`src/rtl/systolic_pkg.sv`:
```
// rtl/systolic_pkg.sv - shared types and constants for the systolic array cells
package systolic_pkg;

    localparam int data_width_c = 8;
    localparam int acc_width_c  = 24;

    typedef logic [data_width_c-1:0] t_mac_data;
    typedef logic [acc_width_c-1:0]  t_mac_acc;

    typedef enum logic {
        PE_OS = 1'b0,
        PE_WS = 1'b1
    } t_pe_mode;

    typedef enum logic [1:0] {
        IDLE   = 2'd0,
        ACCUM  = 2'd1,
        WREADY = 2'd2,
        DRAIN  = 2'd3
    } t_pe_state;

endpackage

```
`src/rtl/systolic_mac.sv`:
```
// rtl/systolic_mac.sv - combinational signed multiply with saturating/wrapping add
module systolic_mac #(
    parameter int DATA_WIDTH = 8,
    parameter int ACC_WIDTH  = 24,
    parameter int SATURATE   = 1
) (
    input  logic [DATA_WIDTH-1:0] a_i,
    input  logic [DATA_WIDTH-1:0] b_i,
    input  logic [ACC_WIDTH-1:0]  addend_i,
    output logic [ACC_WIDTH-1:0]  sum_o,
    output logic                  ovf_o
);

    localparam int PW = 2 * DATA_WIDTH;

    logic signed [PW-1:0]      prod;
    logic signed [ACC_WIDTH:0] wide;

    assign prod = $signed(a_i) * $signed(b_i);

    // One guard bit above the accumulator width exposes signed overflow.
    assign wide = $signed({addend_i[ACC_WIDTH-1], addend_i})
                + $signed({{(ACC_WIDTH + 1 - PW){prod[PW-1]}}, prod});

    assign ovf_o = wide[ACC_WIDTH] ^ wide[ACC_WIDTH-1];

    // Clamp toward the sign of the true result, or pass the wrapped bits through.
    always_comb begin
        sum_o = wide[ACC_WIDTH-1:0];
        if ((SATURATE != 0) && ovf_o) begin
            if (wide[ACC_WIDTH]) begin
                sum_o = {1'b1, {(ACC_WIDTH-1){1'b0}}};
            end else begin
                sum_o = {1'b0, {(ACC_WIDTH-1){1'b1}}};
            end
        end
    end

endmodule

```
`src/rtl/systolic_pe.sv`:
```
// rtl/systolic_pe.sv - dual-mode (output/weight stationary) systolic processing element
module systolic_pe
    import systolic_pkg::*;
#(
    parameter int DATA_WIDTH = data_width_c,
    parameter int ACC_WIDTH  = acc_width_c,
    parameter int SATURATE   = 1
) (
    input  logic                  clk,
    input  logic                  rst_n,
    input  logic                  mode_i,
    input  logic [DATA_WIDTH-1:0] a_i,
    input  logic                  a_valid_i,
    input  logic [DATA_WIDTH-1:0] b_i,
    input  logic                  b_valid_i,
    input  logic                  load_w_i,
    input  logic [ACC_WIDTH-1:0]  psum_i,
    input  logic                  psum_valid_i,
    input  logic                  clear_i,
    input  logic                  drain_i,
    output logic [DATA_WIDTH-1:0] a_o,
    output logic                  a_valid_o,
    output logic [DATA_WIDTH-1:0] b_o,
    output logic                  b_valid_o,
    output logic [ACC_WIDTH-1:0]  acc_o,
    output logic                  acc_valid_o,
    output logic                  ovf_o,
    output logic                  busy_o
);

    t_pe_state             state_q, state_d;
    logic [ACC_WIDTH-1:0]  acc_q, acc_d;
    logic [DATA_WIDTH-1:0] w_q, w_d;
    logic                  ovf_q, ovf_d;
    logic                  tile_q, tile_d;
    logic [ACC_WIDTH-1:0]  acc_out_q, acc_out_d;
    logic                  acc_valid_q, acc_valid_d;

    logic [DATA_WIDTH-1:0] a_fwd_q, b_fwd_q;
    logic                  a_fwd_valid_q, b_fwd_valid_q;

    logic [DATA_WIDTH-1:0] mac_b;
    logic [ACC_WIDTH-1:0]  mac_addend;
    logic [ACC_WIDTH-1:0]  mac_sum;
    logic                  mac_ovf;
    logic                  pair;
    t_pe_mode              mode_sel;

    assign pair     = a_valid_i & b_valid_i;
    assign mode_sel = t_pe_mode'(mode_i);

    // Operand select: WS multiplies by the held weight, the OS paths by the north operand.
    always_comb begin
        mac_b      = b_i;
        mac_addend = '0;
        unique case (state_q)
            ACCUM:   mac_addend = drain_i ? '0 : acc_q;
            DRAIN:   mac_addend = acc_q;
            WREADY: begin
                mac_b      = w_q;
                mac_addend = psum_valid_i ? psum_i : '0;
            end
            default: mac_addend = '0;
        endcase
    end

    systolic_mac #(
        .DATA_WIDTH (DATA_WIDTH),
        .ACC_WIDTH  (ACC_WIDTH),
        .SATURATE   (SATURATE)
    ) u_mac (
        .a_i      (a_i),
        .b_i      (mac_b),
        .addend_i (mac_addend),
        .sum_o    (mac_sum),
        .ovf_o    (mac_ovf)
    );

    // Next-state and datapath updates; clear beats drain beats accumulate/load.
    always_comb begin
        state_d     = state_q;
        acc_d       = acc_q;
        w_d         = w_q;
        ovf_d       = ovf_q;
        tile_d      = tile_q;
        acc_out_d   = acc_out_q;
        acc_valid_d = 1'b0;

        if (clear_i) begin
            state_d = IDLE;
            acc_d   = '0;
            w_d     = '0;
            ovf_d   = 1'b0;
            tile_d  = 1'b0;
        end else begin
            unique case (state_q)
                IDLE: begin
                    if (mode_sel == PE_OS && pair) begin
                        acc_d   = mac_sum;
                        state_d = ACCUM;
                    end else if (mode_sel == PE_WS && b_valid_i && load_w_i) begin
                        w_d     = b_i;
                        state_d = WREADY;
                    end
                end
                ACCUM: begin
                    if (drain_i) begin
                        // Result leaves now; a concurrent pair opens the next tile.
                        acc_out_d   = acc_q;
                        acc_valid_d = 1'b1;
                        acc_d       = pair ? mac_sum : '0;
                        tile_d      = pair;
                        state_d     = DRAIN;
                    end else if (pair) begin
                        acc_d = mac_sum;
                        ovf_d = ovf_q | mac_ovf;
                    end
                end
                DRAIN: begin
                    // Overflow of the drained tile stays visible alongside its result.
                    if (pair) begin
                        acc_d = mac_sum;
                        ovf_d = mac_ovf;
                    end else begin
                        ovf_d = 1'b0;
                    end
                    tile_d  = 1'b0;
                    state_d = (pair || tile_q) ? ACCUM : IDLE;
                end
                WREADY: begin
                    if (a_valid_i) begin
                        acc_out_d   = mac_sum;
                        acc_valid_d = 1'b1;
                        ovf_d       = ovf_q | mac_ovf;
                    end
                    if (b_valid_i && load_w_i) begin
                        w_d = b_i;
                    end
                end
                default: state_d = IDLE;
            endcase
        end
    end

    // Control and accumulator state registers.
    always_ff @(posedge clk or negedge rst_n) begin
        if (!rst_n) begin
            state_q     <= IDLE;
            acc_q       <= '0;
            w_q         <= '0;
            ovf_q       <= 1'b0;
            tile_q      <= 1'b0;
            acc_out_q   <= '0;
            acc_valid_q <= 1'b0;
        end else begin
            state_q     <= state_d;
            acc_q       <= acc_d;
            w_q         <= w_d;
            ovf_q       <= ovf_d;
            tile_q      <= tile_d;
            acc_out_q   <= acc_out_d;
            acc_valid_q <= acc_valid_d;
        end
    end

    // Operand forwarding to east/south neighbours, active in every state.
    always_ff @(posedge clk or negedge rst_n) begin
        if (!rst_n) begin
            a_fwd_q       <= '0;
            a_fwd_valid_q <= 1'b0;
            b_fwd_q       <= '0;
            b_fwd_valid_q <= 1'b0;
        end else begin
            a_fwd_q       <= a_i;
            a_fwd_valid_q <= a_valid_i;
            b_fwd_q       <= b_i;
            b_fwd_valid_q <= b_valid_i;
        end
    end

    assign a_o         = a_fwd_q;
    assign a_valid_o   = a_fwd_valid_q;
    assign b_o         = b_fwd_q;
    assign b_valid_o   = b_fwd_valid_q;
    assign acc_o       = acc_out_q;
    assign acc_valid_o = acc_valid_q;
    assign ovf_o       = ovf_q;
    assign busy_o      = (state_q != IDLE);

endmodule
```
`config.mk`:
```
export PLATFORM = ihp-sg13g2
export DESIGN_NAME = systolic_pe
export DESIGN_NICKNAME = d
export VERILOG_FILES = /design/src/rtl/systolic_pkg.sv /design/src/rtl/systolic_mac.sv /design/src/rtl/systolic_pe.sv
export SDC_FILE = /design/constraint.sdc
export NUM_CORES = 1
export LEC_CHECK = 0
export ABC_CLOCK_PERIOD_IN_PS = 6800
export BUFFER_PORTS_ARGS = -buffer_cell sg13g2_buf_2
export CORE_MARGIN = 25
export CORE_UTILIZATION = 40
export CTS_BUF_LIST = sg13g2_buf_2
export DETAILED_ROUTE_END_ITERATION = 8
export PLACE_DENSITY = 0.52
export REMOVE_ABC_BUFFERS = 1
export SYNTH_ARGS = -nofsm -noshare
export SYNTH_HDL_FRONTEND = slang
export SYNTH_HIERARCHICAL = 1
export SYNTH_SLANG_ARGS = --single-unit
```
`constraint.sdc`:
```
create_clock -name clk -period 6.8 [get_ports clk]
set_clock_uncertainty 0.05 [all_clocks]
set_input_delay 2.04 -clock clk [delete_from_list [all_inputs] [get_ports clk]]
set_output_delay 2.04 -clock clk [all_outputs]
set_load 0.01 [all_outputs]
```
# After elaboration in Yosys (flattened, before gate mapping)

Cells that the tools add are included.
W data, S select, Z words.

$add $sub $neg: 1
Multipliers: 1
Div/mod/pow operators: 0
Magnitude comparators: 0
Eq/ne operators: 14
Shift operators: 0
Muxes and demuxes: 39
Bitwise operators: 5
Reductions and logical operators: 18

Operators with widths:

| operator             | number |
|---|---|
| $mux W24             | 11 |
| $pmux W24 S3         | 2 |
| $pmux W24 S2         | 1 |
| $mux W8              | 5 |
| $add A24 B16 Y25     | 1 |
| $ne A3 B3 Y1 const B | 8 |
| $mul A8 B8 Y16       | 1 |
| $pmux W8 S2          | 1 |
| $reduce_and A4 Y1    | 3 |
| $mux W1              | 11 |
| $mux W2              | 4 |
| $reduce_bool A4 Y1   | 2 |
| $pmux W2 S3          | 1 |
| $reduce_bool A3 Y1   | 2 |
| $eq A2 B2 Y1 const B | 2 |
| $logic_and A1 B1 Y1  | 4 |
| $ne A2 B2 Y1 const B | 2 |
| $ne A4 B4 Y1 const B | 1 |
| $pmux W1 S2          | 2 |
| $reduce_and A2 Y1    | 2 |
| $reduce_bool A2 Y1   | 2 |
| $pmux W1 S3          | 1 |
| $reduce_and A3 Y1    | 1 |
| $eq A2 B1 Y1 const B | 1 |
| other kinds (6)      | 7 |

Register bits: 79
Bits in latches: 0
RAM bits: 0
ROM bits: 0
Output and inout port bits: 45
Memories: 0

# Logic depth before layout (Yosys ltp)

Gate-level depths: netlist (run 1).

Depth in word-level cells: 10
Gate-level depth with buffers: 34
Mapped depth without buffers: 25

# Modules after synthesis

Netlist (run 1), hierarchy kept.

By module, submodules not included:

| module       | instances | cells each | area each (sq um) | sequential area each (sq um) |
|---|---|---|---|---|
| systolic_mac | 1         | 1198       | 12080.9           | 0.0 |
| systolic_pe  | 1         | 377        | 6625.2            | 3870.1 |

# Least setup slack after synthesis (run 1)

OpenSTA, ideal clock, no wires.

Kind: input -> register
From: input drain_i
To: register acc_out_q[14] (netlist: acc_o[14])
Setup time: 0.118 ns
Arrival: 5.412 ns
Slack: 1.220 ns
Stages: 32
Path buffers: 7
Path through: nand2b_1 > and2_1 > buf_2 > buf_1 > a22oi_1 > inv_1 > buf_1 > nand2b_1 > a21o_1 > xnor2_1 > o21ai_1 > buf_1 > xnor2_1 > xnor2_1 > xnor2_1 > xor2_1 > buf_2 > mux2_1 > nor3_1 > a221oi_1 > or2_1 > a221oi_1 > o21ai_1 > o21ai_1 > xor2_1 > buf_8 > nand2_2 > buf_4 > a21oi_1 > nand2_1 > o21ai_1 > mux2_1

Cells in the longest elaborated chain, start to end: 7
Elaborated cells on any way between the ends: 10

RTL lines:

| item                                      | RTL line                               | text |
|---|---|---|
| start, declared                           | systolic_pe.sv:20                      | `input logic drain_i,` |
| $mux W24 (*)                              | systolic_pe.sv:57                      | `ACCUM: mac_addend = drain_i ? '0 : acc_q;` |
| $pmux W24 S3 (*)                          | systolic_pe.sv:56                      | `unique case (state_q)` |
| via mac_addend[11]                        | systolic_pe.sv:43                      | `logic [ACC_WIDTH-1:0] mac_addend;` |
| $add A24 B16 Y25 (*)                      | systolic_mac.sv:23                     | `+ $signed({{(ACC_WIDTH + 1 - PW){prod[PW-1]}}, prod});` |
| $mux W24 or $xor A1 B1 Y1 (tied branches) | systolic_mac.sv:31, systolic_mac.sv:25 |  |
| $mux W24 (*)                              | systolic_mac.sv:30                     | `if ((SATURATE != 0) && ovf_o) begin` |
| via mac_sum[14]                           | systolic_pe.sv:44                      | `logic [ACC_WIDTH-1:0] mac_sum;` |
| $mux W24 (*)                              | systolic_pe.sv:131                     | `if (a_valid_i) begin` |
| $pmux W24 S2 (*)                          | systolic_pe.sv:96                      | `unique case (state_q)` |
| end signal, assigned                      | systolic_pe.sv:161                     | `acc_out_q <= acc_out_d;` |
| end, declared                             | systolic_pe.sv:36                      | `logic [ACC_WIDTH-1:0] acc_out_q, acc_out_d;` |

Mark *: on every way through the listed nets, which the timed path passes. The rest lies on a longest branch. The select of a mux whose other input is x is not followed.
A chain may end at the register's enable or synchronous reset.

# Worst setup path in the final report (run 1)

From: input drain_i
To: register acc_out_q[2] (netlist: acc_o[2])

The elaborated chain is that of the path after synthesis.

==> summary.md, run 1 <==
| Metric | Value |
|---|---|
| Crit Path Max Fanout | `8` |
| Initial antenna violation count | `0` |
| Post-route ant nets | `0` |
| Slowest Stage Delay on Critical Path | `around 290 ps` |
| Post-synth top area cell | `dfrbpq_1` |
| Netlist Area Pre-Place | `roughly 19000 um^2` |
| Std cell rows | `56` |
| CORE AREA | `between 40000 and 50000 um^2` |
| Register area share after synthesis | `~21%` |
| CTS clk-pin slew, worst paths | `roughly 70 ps` |
| Top cells by count, synth | `o21ai_1, nand2_1, xnor2_1, a21oi_1, inv_1` |
| Syn_area_per_cell | `between 10 and 15 um^2` |
| Sinks on Clock Net | `between 70 and 80` |
| Die height | `between 200 and 300 um` |
| Pins over their fanout limit | `1` |
| CP endpoint kind | `flip-flop` |
| Internal reg-to-reg setup slack | `roughly 1500 ps` |
| Hold Fails Final Rpt | `0` |
| Overflow after GRT | `0` |
| Pleak | `1.69 uW` |
| Vias per cell | `approximately 6.4` |
| Root Driver | `buf_2` |
| Top-area cell type share of the netlist area | `20.7%` |
| Slowest CP cell | `a221oi_1` |
| MaxCap Viol Count | `0` |
| Die ar. | `70900 um^2` |
| Worst path required time | `between 6000 and 7000 ps` |
| RSZ-0062 raised after global routing | `no` |
| I/O pins | `94` |
| Wl on Metal2 | `between 20000 and 25000 um` |
| Final WL | `44300 um` |
| CTS resizes | `0` |
| Final Setup Violations | `0` |
| Tapcells | `0` |
| Max VDD drop | `around 6.3 mV` |
| Initial drt markers | `about 630` |
| Worst-Margin Slew | `approximately 640 ps` |
| CTS tree | `done` |
| Post-DP HPWL | `around 37000 um` |
| DR top layer | `Metal5` |
| Largest net degree at the start of global routing | `17` |
| #FFs+latches synth | `79` |
| Max-slew violation count | `0` |
| Hold-fix buffers, CTS | `0` |
| Final core occ | `42.3%` |
| Worst EP arrival | `around 6400 ps` |
| Period utilisation layout | `91.2%` |
| Tot Pwr | `between 2000 and 2500 uW` |
| Avg WL per Cell | `~26 um` |
| Starting density of the core | `41.0%` |
| Fillers | `between 3000 and 4000` |
| Metal3 routed WL | `20300 um` |
| Synth-to-Final Area Change | `3.10%` |
| 1st-pass router iterations | `5` |
| Count leader, synth | `o21ai_1` |
| H-tree levels | `4` |
| Clock buffer depth | `2` |
| Synth Instances | `1575` |
| TNS Setup | `0 ps` |
| Antenna Cells | `0` |
| Top_reg_cell synth | `dfrbpq_1` |
| Power Dens Cells | `about 120 nW/um^2` |
| Vias in the first global route | `~10000` |
| Worst slew margin relative to its limit | `74.3%` |
| Metal4 wire length | `around 890 um` |
| Number of remaining DRC errors | `0` |
| Worst-Skew Late Latency | `~350 ps` |
| I/O Buffers | `93` |
| Failing checks | `max-fanout violations` |
| Gpl congestion | `between 0.4 and 0.5` |
| FF/Latch Area | `3870 um^2` |
| Overall routing resource usage | `8.19%` |
| Final Net Count | `~1700` |
| First-pass GRT wire length | `just under 70000 um` |
| Ys Warns | `4` |
| Post-CTS Setup Bufs | `0` |
| Setup crit start kind | `input port` |
| Area of the multi-input gates | `around 13000 um^2` |
| Status | `finished, violations left` |
| CTS Buf Count | `17` |
| Count of cell types in the netlist | `34` |
| Min Tclk post-route | `6200 ps` |
| DIE WIDTH | `266 um` |
| Share of cells above drive strength 1 | `under 10%` |
| Crit path kind | `input port to flip-flop` |
| Fmax | `roughly 160 MHz` |
| Dominant cells by area after synthesis | `dfrbpq_1, xnor2_1, o21ai_1` |
| Class of the worst hold path | `flip-flop to flip-flop` |
| Vias after detailed routing | `10700` |
## state kept, by name, summed over array words and instances (netlist names)
name and count:
tile_q 1, w_q 8, acc_q 24, acc_o 24, b_valid_o 1, state_q 2, acc_valid_o 1, a_valid_o 1
a_o 8, ovf_o 1, b_o 8
## through the flow
| step | hold slack [ps] | cell area, um^2 | instances | worst slack (ps) |
|---|---|---|---|---|
| final | 260 | 19300 | 1675 | 601 |
| after global routing | 287 | 19300 | 1675 | 209 |
| after CTS | 264 | 19300 | 1675 | 611 |
| after detailed placement | 246 | 19100 | 1657 | 247 |
| after global placement | 244 | 19100 | 1657 | 287 |
| after floorplan | 231 | 17400 | 1440 | 533 |
## power breakdown
part           total (uW)  internal [uW]  switching (uW)
registers             782            745            37.3
logic                1440            567             871
clock network         152           49.2             102
total                2370           1360            1010
## cell type report
cell class              instances  share of cell area [%]
clock buffers                  17                   0.800
clock inverters                 1                  0.0282
inverters                      92                    2.61
multi-input cells            1269                    67.4
flip-flops and latches         79                    20.1
repair buffers                217                    9.13
## path summary, 6_finish.rpt
path | start | cells past startpoint | endpoint
max in group asynchronous | rst_n | 6 | acc_o[20]$_DFFE_PN0P_
worst min-delay path | w_q[2]$_DFFE_PN0P_ | 2 | w_q[2]$_DFFE_PN0P_
worst min register to register | w_q[2]$_DFFE_PN0P_ | 2 | w_q[2]$_DFFE_PN0P_
min in group asynchronous | rst_n | 1 | acc_o[2]$_DFFE_PN0P_
worst max register to register | state_q[0]$_DFFE_PN0P_ | 27 | acc_o[2]$_DFFE_PN0P_
worst max-delay path | drain_i | 31 | acc_o[2]$_DFFE_PN0P_
## per-layer routing
metal,vias up,GRT usage [%]
Metal1,5593,-
Metal2,4873,19.9
Metal3,184,13.5
Metal4,7,0
Metal5,-,0
## cell usage in the layout, fill, tap and decap left out, types with 26 or more instances in the layout
cell	count
inv_1	92
nand2b_1	50
and2_1	40
or2_1	26
mux2_1	46
dfrbpq_1	79
a21oi_1	100
nor3_1	34
nor2_1	88
nand2_1	208
nand3_1	57
nor2b_1	28
buf_2	116
o21ai_1	215
buf_1	117
xor2_1	40
xnor2_1	148
a22oi_1	58
## worst max-delay path: cells and delay by family
kind / cells / cell delay (ps)
compound gates: 10 / 1430
buf+inv: 8 / 1200
simple gates: 7 / 730
xor+xnor: 4 / 670
mux: 2 / 310
## cells by family (layout without fill, tap and decap cells)
family / Yosys count / in the layout / share of synthesized area, %
compound gates: 423 / 423 / 22.3
buf+inv: 227 / 327 / 9.85
mux: 46 / 46 / 4.46
xor+xnor: 188 / 188 / 14.6
simple gates: 612 / 612 / 28.1
flops: 79 / 79 / 20.7
(Power assumes the default switching activity.)
==> inputs of run 2 (changes only) <==
- ABC_CLOCK_PERIOD_IN_PS: 6800 -> 6500
- clock period: 6.8 -> 6.5 ns (I/O delays scaled with it)
==> run 2 against run 1 <==
Effect of this change: the flow still finishes with violations (max-fanout violations); non-clock buffer count decreased by 3; combinational power increased by 6%; register-to-register slack got worse by 260 ps; die area unchanged; worst hold slack improved by 1.6 ps; setup slack got worse by 51 ps; clock power increased by 5%; first-iteration DRC count decreased by 1.3%; largest power group unchanged; clock-buffer cell count unchanged; total power increased by 5.2%; global-route usage increased by 0.098 points.
==> summary.md, run 2 (synthesis gave the netlist of run 1 again) <==
| Metric | Value |
|---|---|
| Die ar. | `70900 um^2 (unchanged)` |
| Worst-Margin Slew | `635 ps (was 644 ps)` |
| Period utilisation layout | `between 90% and 100%` |
| Std cell rows | `56 (unchanged)` |
| Internal reg-to-reg setup slack | `1270 ps (was 1530 ps)` |
| Power Dens Cells | `130 nW/um^2 (was 123 nW/um^2)` |
| 1st-pass router iterations | `5 (unchanged)` |
| R2R cell count | `29 (was 27)` |
| MaxCap Viol Count | `0 (unchanged)` |
| Slowest CP cell | `xnor2_1 (was a221oi_1)` |
| Number of remaining DRC errors | `0 (unchanged)` |
| Final Setup Violations | `0 (unchanged)` |
| Commonest cells after routing, fill and taps aside | `o21ai_1, nand2_1, xnor2_1 (unchanged)` |
| Metal3 routed WL | `21000 um (was 20300 um)` |
| Fmax | `~170 MHz` |
| Avg WL per Cell | `27.1 um (was 26.4 um)` |
| Max VDD drop | `2.76 mV (was 6.26 mV)` |
| WHS | `262 ps (was 260 ps)` |
| Worst-Skew Late Latency | `350 ps (about the same)` |
| First-pass GRT wire length | `69100 um (was 68800 um)` |
| Hold-fix buffers, CTS | `0 (unchanged)` |
| CTS Buf Count | `17 (unchanged)` |
| Crit Path Max Fanout | `8 (unchanged)` |
| Initial antenna violation count | `0 (unchanged)` |
| Hold path startpoint | `w_q[2]$_DFFE_PN0P_ (unchanged)` |
| Worst slew margin relative to its limit | `74.7% (was 74.3%)` |
| Metal4 wire length | `1590 um (was 891 um)` |
| Pleak | `1.69 uW (about the same)` |
| TNS Setup | `0 ps (unchanged)` |
| Worst R2R End | `acc_o[4]$_DFFE_PN0P_ (was acc_o[2]$_DFFE_PN0P_)` |
| Worst Hold End | `w_q[2]$_DFFE_PN0P_ (unchanged)` |
| Post-CTS Setup Bufs | `0 (unchanged)` |
| Worst EP arrival | `6130 ps (was 6380 ps)` |
| Gpl congestion | `0.499 (was 0.496)` |
| Tapcells | `0 (unchanged)` |
| CTS tree | `done (unchanged)` |
| FF-to-FF Start | `state_q[0]$_DFFE_PN0P_ (unchanged)` |
| H-tree levels | `4 (unchanged)` |
| Most frequent CP cell | `o21ai_1` |
| Crit path kind | `input port to flip-flop (unchanged)` |
| Setup crit start kind | `input port (unchanged)` |
| Commonest non-fill, non-tap cell in the layout | `o21ai_1 (unchanged)` |
| Die height | `266 um (unchanged)` |
| Hold Fails Final Rpt | `0 (unchanged)` |
| Share of cells above drive strength 1 | `7.30% (was 7.40%)` |
| Worst path required time | `6680 ps (was 6980 ps)` |
| DIE WIDTH | `266 um (unchanged)` |
| Synth-to-Final Area Change | `2.97% (was 3.10%)` |
| Overall routing resource usage | `8.28% (was 8.19%)` |
| Post-DP HPWL | `38100 um (was 37100 um)` |
| Sinks on Clock Net | `79 (unchanged)` |
| Vias in the first global route | `10400 (was 10500)` |
| Root Driver | `buf_2 (unchanged)` |
| Hold depth | `2 (unchanged)` |
| I/O pins | `94 (unchanged)` |
| CTS clk-pin slew, worst paths | `60 ps (was 70 ps)` |
| Largest net degree at the start of global routing | `17 (unchanged)` |
| Vias per cell | `6.46 (was 6.36)` |
| Vias after detailed routing | `10800 (was 10700)` |
| Antenna Cells | `0 (unchanged)` |
| Metal4 Usage GRT | `0% (unchanged)` |
| Failing checks | `max-fanout violations (unchanged)` |
| Wl on Metal2 | `22700 um (was 23100 um)` |
| Class of the worst hold path | `flip-flop to flip-flop (unchanged)` |
| I/O Buffers | `93 (unchanged)` |
| Initial drt markers | `619 (was 627)` |
| Final Net Count | `1722 (was 1725)` |
| Pins over their fanout limit | `1 (unchanged)` |
| Final WL | `45200 um (was 44300 um)` |
| Status | `finished, violations left (unchanged)` |
| GR Layer Usage Metal3 | `13.8% (was 13.5%)` |
| Slowest Stage Delay on Critical Path | `330 ps (was 290 ps)` |
| Crit path from | `drain_i (unchanged)` |
| Metal2 usage | `19.9% (about the same)` |
| CTS resizes | `0 (unchanged)` |
| Max-slew violation count | `0 (unchanged)` |
| Starting density of the core | `41.0% (unchanged)` |
| Overflow after GRT | `0 (unchanged)` |
| Post-route ant nets | `0 (unchanged)` |
| CORE AREA | `45600 um^2 (unchanged)` |
| Final core occ | `42.2% (was 42.3%)` |
| CP endpoint kind | `flip-flop (unchanged)` |
| Busiest grt layer | `Metal2 (unchanged)` |
| Min Tclk post-route | `5950 ps` |
| Clock buffer depth | `2 (unchanged)` |
| RSZ-0062 raised after global routing | `no (unchanged)` |
run 2: cell types whose count changed in the layout (fill, tap and decap cells not counted), sizes merged:
cell / delta
buf: -3
run 2: per-stage QoR:
stage,area [um^2],total power (uW),worst slack [ps],cells
5_1_grt,19300,2690,225,1672
2_1_floorplan,17400,1920,323,1440
6_report,19300,2500,550,1672
3_3_place_gp,19100,2340,354,1654
4_1_cts,19300,2500,625,1672
3_5_place_dp,19100,2340,270,1654
run 2: layout make-up:
type                    instances  area (um^2)
fillers                      3039        26400
multi-input cells            1269        13000
flip-flops and latches         79         3870
repair buffers                214         1740
inverters                      92          503
clock buffers                  17          154
clock inverters                 1         5.44
run 2: worst max-delay path, delay by kind of cell:
family | cells | cell delay (ps)
xor+xnor | 2 | 490
simple gates | 10 | 1270
mux | 1 | 110
compound gates | 11 | 1700
buf+inv | 4 | 630
run 2: per-layer routing:
layer	vias to the layer above	share of wire, %
Metal1	5584	-
Metal2	4968	50
Metal3	253	46
Metal4	0	3.5
Metal5	-	0
run 2: how the worst max path moves through the flow:
stage / end / slack [ps] / cells after the start
finish: acc_o[4]$_DFFE_PN0P_ / 550 / 28
global route: acc_o[21]$_DFFE_PN0P_ / 220 / 28
CTS: acc_o[4]$_DFFE_PN0P_ / 620 / 27
detailed placement: acc_o[4]$_DFFE_PN0P_ / 270 / 27
global placement: ovf_o$_DFFE_PN0P_ / 350 / 26
floorplan: acc_o[10]$_DFFE_PN0P_ / 320 / 22
run 2: power by group:
group | switching, uW | internal [uW]
logic | 923 | 596
clock network | 107 | 51.5
registers | 37.2 | 779
